===== src/rtl/alu_muldiv_seq.sv =====
// Iterative RV32M/RV64M multiply/divide unit: shift-add multiply, restoring divide, one bit per clock.
// Latency: WORD_LENGTH+1 clocks from accept to out_valid; divide-by-zero and signed overflow take 1 clock.
// Backpressure: in_ready only in IDLE; the result is held in DONE until out_ready, with no bypass to a new op.
module alu_muldiv_seq #(
  parameter int WORD_LENGTH = 32,
  parameter int CNT_W       = 6
) (
  input  logic                   clk,
  input  logic                   reset,
  input  logic                   in_valid,
  output logic                   in_ready,
  input  logic [2:0]             op_sel,
  input  logic [WORD_LENGTH-1:0] in_1,
  input  logic [WORD_LENGTH-1:0] in_2,
  output logic                   out_valid,
  input  logic                   out_ready,
  output logic [WORD_LENGTH-1:0] alu_out,
  output logic                   zero,
  output logic                   sign
);

  localparam int W = WORD_LENGTH;
  localparam logic [CNT_W-1:0] CNT_INIT = CNT_W'(WORD_LENGTH);
  localparam logic [CNT_W-1:0] CNT_ONE  = CNT_W'(1);
  localparam logic [W-1:0]     MOST_NEG = {1'b1, {(W-1){1'b0}}};

  localparam logic [2:0] OP_MUL    = 3'd0;
  localparam logic [2:0] OP_MULH   = 3'd1;
  localparam logic [2:0] OP_MULHSU = 3'd2;
  localparam logic [2:0] OP_MULHU  = 3'd3;
  localparam logic [2:0] OP_DIV    = 3'd4;
  localparam logic [2:0] OP_DIVU   = 3'd5;
  localparam logic [2:0] OP_REM    = 3'd6;
  localparam logic [2:0] OP_REMU   = 3'd7;

  typedef enum logic [1:0] {IDLE, CALC, FIX, DONE} state_t;

  state_t state, state_nxt;

  // Latched operation context.
  logic [2:0]       op_q;
  logic             neg_q;      // final result must be negated
  logic             special_q;  // result precomputed at accept, held in acc low half
  logic [CNT_W-1:0] cnt;
  logic [W-1:0]     addend;     // |multiplicand| for multiply, |divisor| for divide
  logic [2*W-1:0]   acc;        // multiply: {partial product, multiplier}; divide: low half is dividend/quotient
  logic [W-1:0]     rem_q;      // divide partial remainder (always < divisor)

  // Accept-time decode.
  logic         a_signed, b_signed, a_neg, b_neg, res_neg;
  logic         div_zero, div_ovf, special;
  logic [W-1:0] a_mag, b_mag, special_val;

  // Iteration datapath.
  logic [W:0]   mul_sum;
  logic [W:0]   div_trial;
  logic         div_ge;
  logic [W-1:0] div_diff;

  // Result selection.
  logic [2*W-1:0] prod_fix;
  logic [W-1:0]   quo_fix, rem_fix, result;

  // Decode operand signedness, magnitudes, result sign and the short-cut cases from the incoming op.
  always_comb begin
    a_signed = (op_sel == OP_MULH) | (op_sel == OP_MULHSU) | (op_sel == OP_DIV) | (op_sel == OP_REM);
    b_signed = (op_sel == OP_MULH) | (op_sel == OP_DIV) | (op_sel == OP_REM);
    a_neg    = a_signed & in_1[W-1];
    b_neg    = b_signed & in_2[W-1];
    a_mag    = a_neg ? -in_1 : in_1;
    b_mag    = b_neg ? -in_2 : in_2;
    // A remainder follows the dividend; products and quotients follow the sign product.
    res_neg  = (op_sel == OP_REM) ? a_neg : (a_neg ^ b_neg);
    div_zero = op_sel[2] & (in_2 == '0);
    div_ovf  = ((op_sel == OP_DIV) | (op_sel == OP_REM)) & (in_1 == MOST_NEG) & (in_2 == '1);
    special  = div_zero | div_ovf;
    // op_sel[1] separates remainders (REM/REMU) from quotients (DIV/DIVU).
    if (div_zero) special_val = op_sel[1] ? in_1 : '1;
    else          special_val = op_sel[1] ? '0 : in_1;
  end

  // One shift-add step and one restoring-divide step, both evaluated from the current registers.
  always_comb begin
    mul_sum   = {1'b0, acc[2*W-1:W]} + (acc[0] ? {1'b0, addend} : '0);
    div_trial = {rem_q, acc[W-1]};
    div_ge    = div_trial >= {1'b0, addend};
    // When div_ge holds the true difference is below the divisor, so W bits are exact.
    div_diff  = div_trial[W-1:0] - addend;
  end

  // Apply sign correction and pick the half/quantity the op asks for.
  always_comb begin
    prod_fix = neg_q ? -acc : acc;
    quo_fix  = neg_q ? -(acc[W-1:0]) : acc[W-1:0];
    rem_fix  = neg_q ? -rem_q : rem_q;
    result   = '0;
    if (special_q) begin
      result = acc[W-1:0];
    end else begin
      case (op_q)
        OP_MUL:                      result = prod_fix[W-1:0];
        OP_MULH, OP_MULHSU, OP_MULHU: result = prod_fix[2*W-1:W];
        OP_DIV, OP_DIVU:             result = quo_fix;
        OP_REM, OP_REMU:             result = rem_fix;
        default:                     result = '0;
      endcase
    end
  end

  // State register.
  always_ff @(posedge clk or posedge reset) begin
    if (reset) state <= IDLE;
    else       state <= state_nxt;
  end

  // Next state and handshake outputs.
  always_comb begin
    state_nxt = state;
    in_ready  = 1'b0;
    out_valid = 1'b0;
    case (state)
      IDLE: begin
        in_ready = 1'b1;
        if (in_valid) state_nxt = special ? FIX : CALC;
      end
      CALC: begin
        if (cnt == CNT_ONE) state_nxt = FIX;
      end
      FIX: begin
        state_nxt = DONE;
      end
      DONE: begin
        out_valid = 1'b1;
        if (out_ready) state_nxt = IDLE;
      end
      default: state_nxt = IDLE;
    endcase
  end

  // Operand capture, iteration and result registers.
  always_ff @(posedge clk or posedge reset) begin
    if (reset) begin
      op_q      <= '0;
      neg_q     <= 1'b0;
      special_q <= 1'b0;
      cnt       <= '0;
      addend    <= '0;
      acc       <= '0;
      rem_q     <= '0;
      alu_out   <= '0;
      zero      <= 1'b1;
      sign      <= 1'b0;
    end else begin
      case (state)
        IDLE: begin
          if (in_valid) begin
            op_q      <= op_sel;
            neg_q     <= res_neg;
            special_q <= special;
            cnt       <= CNT_INIT;
            rem_q     <= '0;
            if (special) begin
              addend <= '0;
              acc    <= {{W{1'b0}}, special_val};
            end else if (op_sel[2]) begin
              addend <= b_mag;
              acc    <= {{W{1'b0}}, a_mag};
            end else begin
              addend <= a_mag;
              acc    <= {{W{1'b0}}, b_mag};
            end
          end
        end
        CALC: begin
          cnt <= cnt - CNT_ONE;
          if (op_q[2]) begin
            rem_q        <= div_ge ? div_diff : div_trial[W-1:0];
            acc[W-1:0]   <= {acc[W-2:0], div_ge};
          end else begin
            acc <= {mul_sum, acc[W-1:1]};
          end
        end
        FIX: begin
          alu_out <= result;
          zero    <= (result == '0);
          sign    <= result[W-1];
        end
        default: ;
      endcase
    end
  end

endmodule

===== config.mk =====
export PLATFORM = ihp-sg13g2
export DESIGN_NAME = alu_muldiv_seq
export DESIGN_NICKNAME = d
export VERILOG_FILES = /design/src/rtl/alu_muldiv_seq.sv
export SDC_FILE = /design/constraint.sdc
export NUM_CORES = 1
export LEC_CHECK = 0
export BUFFER_PORTS_ARGS = -buffer_cell sg13g2_buf_4
export CORE_ASPECT_RATIO = 0.6
export CORE_MARGIN = 20
export CORE_UTILIZATION = 40
export CTS_CLUSTER_DIAMETER = 120
export DETAILED_ROUTE_END_ITERATION = 10
export GPL_TIMING_DRIVEN = 1
export SYNTH_ARGS = -nofsm -noshare
export SYNTH_HDL_FRONTEND = slang
export SYNTH_SLANG_ARGS = --single-unit

===== constraint.sdc =====
create_clock -name clk -period 6.85 [get_ports clk]
set_clock_uncertainty 0.05 [all_clocks]
set_input_delay 1.0275 -clock clk [delete_from_list [all_inputs] [get_ports clk]]
set_output_delay 1.0275 -clock clk [all_outputs]
set_load 0.02 [all_outputs]

======== Yosys cells after proc, flatten, opt, wreduce, memory -nomap -nowiden ========
Cells that the tools add are included.
storage, ports and cells
  register bits after elaboration ......... 175
  input port bits ......................... 71
  word-level logic and storage cells ...... 102
  output and inout port bits .............. 36
operators by class
  bitwise gates (word level) .............. 13
  eq/ne operators ......................... 22
  reductions and logical operators ........ 13
  $add $sub $neg .......................... 8
  magnitude comparators ................... 1
  muxes and demuxes ....................... 33
operator list
  kind                                               count
  2-to-1 mux 32 bit                                  18
  2-to-1 mux 64 bit                                  2
  negator 32 bit                                     4
  case mux 32 bit (4 select lines)                   1
  case mux 64 bit (2 select lines)                   1
  == test 32 bit (second input constant)             2
  zero test 32 bit                                   2
  negator 64 bit                                     1
  case mux 32 bit (2 select lines)                   1
  adder 32 x 32 -> 33 bit                            1
  greater-or-equal comparator 33 x 32 -> 1 bit       1
  subtractor 32 bit                                  1
  == test 3 bit (second input constant)              6
  case mux 6 bit (2 select lines)                    1
  inequality test 2 bit (second input constant)      5
  == test 3 x 2 -> 1 bit (second input constant)     3
  AND reduction 3 bit                                3
  2-to-1 mux 2 bit                                   4
  case mux 2 bit (4 select lines)                    1
  OR 1 bit                                           7
  == test 3 x 1 -> 1 bit (second input constant)     2
  == test 6 x 1 -> 1 bit (second input constant)     1
  2-to-1 mux 6 bit                                   1
  subtractor 6 x 1 -> 6 bit (second input constant)  1
  other kinds (11)                                   20

======== Longest topological paths before layout ========
  word-level depth ........................ 10
  gate-level depth with buffers ........... 24
  mapped depth without buffers ............ 17

======== Worst setup path after synthesis ========
No wires, ideal clock.
  path kind ............................... input -> register
  start point ............................. input in_1[0]
  end point ............................... register acc[29]
  setup slack ............................. 3229 ps
  buffers on the path ..................... 8
  stages on the path ...................... 24
  data required time ...................... 6678 ps
  library setup time ...................... 122 ps
  data arrival time ....................... 3449 ps
  path through ............................ buf_2 or4_1 buf_2 nor4_2 nand3_1 buf_2 or4_1 buf_1 or3_1 buf_2 nor3_2 nand2b_2 nor3_2 nor2b_1 buf_2 nand3_1 nor2_2 and4_1 buf_2 nor2_1 buf_4 a221oi_1 a21oi_1 mux2_1
on the way
  cells in the longest elaborated chain, start to end .. 7
  elaborated cells on any way between the ends .. 10
ends and longest elaborated chain
  what                                                                    line  text
  start, declared                                                         13    input logic [WORD_LENGTH-1:0] in_1,
  parallel branches: the longest is 4 deep, another holds negator 32 bit  -
  2-to-1 mux 32 bit *                                                     162   if (special) begin
  2-to-1 mux 64 bit *                                                     156   if (in_valid) begin
  case mux 64 bit (2 select lines) *                                      154   case (state)
  end signal, assigned                                                    164   acc <= {{W{1'b0}}, special_val};
  end signal, assigned                                                    167   acc <= {{W{1'b0}}, a_mag};
  end signal, assigned                                                    170   acc <= {{W{1'b0}}, b_mag};
  end, declared                                                           46    logic [2*W-1:0] acc;
Mark *: on every way between the ends. The select of a mux whose other input is x is not followed.
A chain may end at the register's enable or synchronous reset.

======== Worst setup path in the final report ========
  start point ............................. register acc[31]
  end point ............................... register rem_q[2]
on the way
  cells in the longest elaborated chain, start to end .. 4
  elaborated cells on any way between the ends .. 5
ends and longest elaborated chain
  what                                                                                      line    text
  subtractor 32 bit / greater-or-equal comparator 33 x 32 -> 1 bit (equally long branches)  88, 86
  2-to-1 mux 32 bit *                                                                       177     rem_q <= div_ge ? div_diff : div_trial[W-1:0];
  2-to-1 mux 32 bit *                                                                       176     if (op_q[2]) begin
  case mux 32 bit (2 select lines) *                                                        154
  end signal, assigned                                                                      177
  end, declared                                                                             47      logic [W-1:0] rem_q;
Every way passes the cells marked *; elsewhere a longest branch is shown, timed or not. The select of a mux whose other input is x is not followed.

==> results.txt <==
Cells after Synth -> 2569
CTS tree -> done
Clock Path Buffers -> 3
DR pass1 iterations -> 5
1st-iter DRT viols -> 1172
Sequential Power Share -> 0.304
Initial Util -> 0.408
Share of cells above drive strength 1 -> 0.0829
CP max FO -> 8
Placer Congestion -> 0.517
Crit share post-route -> 0.628
Cts bufs inserted -> 49
CTS root buffer -> buf_16
Worst R2R Setup Slack -> 2.55 ns
Area of the mapped netlist -> 32100 um2
Crit path launch type -> flip-flop
Fmax achieved -> 233 MHz
Largest net degree at the start of global routing -> 17
Max VDD drop -> 0.00752 V
Row cnt -> 57
Synthesized flop and latch total -> 174
R2r startpoint -> acc[31]$_DFFE_PP0P_
Placed insts -> 2566
Final HPWL DP -> 68000 um
Pwr dens -> 234 nW/um2
Worst Hold Launch -> alu_out[1]$_DFFE_PP0P_
Worst-Margin Slew -> 0.611 ns
RSZ-0062 raised after global routing -> no
Metal3 Track Usage GR -> 0.185
CP required -> 6.96 ns
Setup TNS -> 0 ns
Hold-fix buffers, CTS -> 0
Initial antenna violation count -> 0
DRT antenna net count -> 0
DR DRC count -> 0
Total GRT Usage -> 0.100
CP endpoint kind -> flip-flop
Via count -> 17900
GRT Max-Usage Layer -> Metal2
Die height -> 259 um
Vias per cell -> 6.79
Logic gate share of total power -> 0.515
Netlist cell types -> 38
ANT cells -> 0
Clk Latency, worst-skew pair -> 0.30 ns
Final Net Count -> 2688
First-pass GRT wire length -> 126000 um
CTS clk-pin slew, worst paths -> 0.02 ns
Filler Cells Inserted -> 4903
Post-CTS setup buffer count -> 0
Leading area contributor after synthesis -> dfrbpq_1
Sw Ratio -> 0.431
Clock network power share -> 0.181
Vias in the first global route -> 18000
Synthesized Nets -> 2640
R2R Path End -> rem_q[2]$_DFFE_PP0P_
Synth Warn # -> 1
R2R depth -> 19
CTS Sinks -> 174
Ports -> 107
Die Width -> 406 um
H-tree levels -> 5
Grt Metal2 use -> 0.212
Tap Count -> 0
Final setup fails -> 0
Yosys top cell area share -> 0.266
P_leak -> 2.94 uW
Max Cap Violations -> 0
Max Slew Vio Count -> 0
Outcome -> finished, violations left
Routed wire per std cell -> 31.4 um
Hold EP -> alu_out[1]$_DFFE_PP0P_
Syn avg cell area -> 12.5 um2
Internal Power -> 4610 uW
Core box area -> 78700 um2
Top post-synthesis cells by area -> dfrbpq_1 27%, o21ai_1 10%, xnor2_1 8.0%
CTS resizes -> 0
Port bufs -> 106
Hold Path Depth -> 2
Hold Fails Final Rpt -> 0
Crit path DAT -> 4.41 ns
Top_reg_cell synth -> dfrbpq_1
Total gr overflow -> 0
Psw -> 3500 uW
Minimum clock period -> 4.30 ns
Area growth syn-to-layout -> 7.83%
Final Non-Filler Cells -> 2629
Critical path class -> flip-flop to flip-flop
Failing checks -> fanout limit
Max-fanout violation count -> 1
Grt Metal4 use -> 0.00285
Slew margin rel. -> 0.756
Sequential area share after synthesis -> 0.266
Final wirelength -> 82600 um
Die ar. -> 105000 um2
Worst hold path class -> flip-flop to flip-flop
==> synthesized netlist by cell type (3+ instances only) <==
cell and count:
nor3_1 61, a221oi_1 39, buf_4 15, nor4_1 23, nor2b_2 3, nand2_2 3, nand2b_2 3, buf_2 53
mux2_1 56, or4_1 14, and3_1 8, nand2b_1 59, a22oi_1 65, buf_16 3, nor2_2 3, xnor2_1 177
xor2_1 70, and4_1 6, nand4_1 34, or3_1 16, nor4_2 12, and2_1 38, a21oi_1 163, nand3b_1 36
nor2b_1 36, nand3_1 43, buf_8 13, or2_1 24, nand2_1 311, inv_1 103, o21ai_1 371, dfrbpq_1 174
nor3_2 35, buf_1 258, a21o_1 41, a21oi_2 3, nor2_1 196
==> sequential cells by signal (all words and copies together), names as in the netlist, 2 cells and up <==
signal	cells
alu_out	32
op_q	3
addend	32
state	2
rem_q	32
cnt	6
acc	64
==> area by class of cell <==
cell class	count	area, um2	area share
Clock buffer	49	2220	0.0642
Timing Repair Buffer	339	3230	0.0933
Inverter	103	561	0.0162
Multi-Input combinational cell	1950	20000	0.578
Sequential cell	174	8520	0.246
Clock inverter	14	76.2	0.00220
==> critical path, stage by stage, from the launching register on <==
cell	delay (ns)
dfrbpq_1	0.28
nor2b_2	0.19
a221oi_1	0.15
nand4_1	0.12
nand3_1	0.13
a221oi_1	0.30
a221oi_1	0.28
a221oi_1	0.25
nand3b_1	0.12
a21o_1	0.16
nand4_1	0.28
nand4_1	0.12
a22oi_1	0.10
or4_1	0.23
a22oi_1	0.46
buf_1	0.33
buf_1	0.28
nor3_2	0.10
xnor2_1	0.13
o21ai_1	0.10
==> routing by layer <==
layer	routed length, um	up-vias
Metal1	-	8855
Metal2	36900	8328
Metal3	41600	643
Metal4	3580	31
Metal5	540	-
==> power groups by stage <==
stage               Combinational (uW)  Clock, uW  Sequential [uW]
floorplan                         3470          0             2130
global placement                  3970          0             2440
detailed placement                4060          0             2460
CTS                               4100       1470             2450
global route                      4550       1520             2500
finish                            4180       1470             2460
==> layout by cell type (no fill, tap or decap), drive strengths merged, types with 43 or more instances in the layout <==
cell type and instances:
nand2 314, o21ai 371, nand3 43, inv 117, dfrbpq 174, buf 388
nor2 199, nand2b 62, a21oi 166, a22oi 65, mux2 56, nor3 96
xor2 70, xnor2 177
==> worst max-delay path by stage <==
stage | from | slack [ns] | cells past startpoint | to
2_1_floorplan | reset | 2.61 | 1 | acc[0]$_DFFE_PP0P_
3_3_place_gp | in_1[0] | 2.69 | 18 | acc[29]$_DFFE_PP0P_
3_5_place_dp | in_2[1] | 2.55 | 21 | acc[13]$_DFFE_PP0P_
4_1_cts | acc[31]$_DFFE_PP0P_ | 2.66 | 19 | rem_q[2]$_DFFE_PP0P_
5_1_grt | acc[31]$_DFFE_PP0P_ | 2.26 | 19 | rem_q[2]$_DFFE_PP0P_
6_report | acc[31]$_DFFE_PP0P_ | 2.55 | 19 | rem_q[2]$_DFFE_PP0P_
==> logic make-up after synthesis <==
family | share of synthesized area
buffers and inverters | 0.111
AO/OA/AOI/OAI | 0.209
flip-flops | 0.266
AND/OR/NAND/NOR | 0.271
multiplexers | 0.0317
XOR/XNOR | 0.112
==> metrics by stage <==
stage	setup WS, ns	utilization	hold WS [ns]	instance area, um2	power, uW
floorplan	2.61	-	0.220	32100	5600
global placement	2.69	0.411	0.226	32300	6420
detailed placement	2.55	0.411	0.227	32300	6520
CTS	2.66	0.440	0.234	34600	8020
global route	2.26	0.440	0.249	34600	8570
finish	2.55	0.440	0.234	34600	8110
No activity file was read; power rests on OpenSTA's default activity.
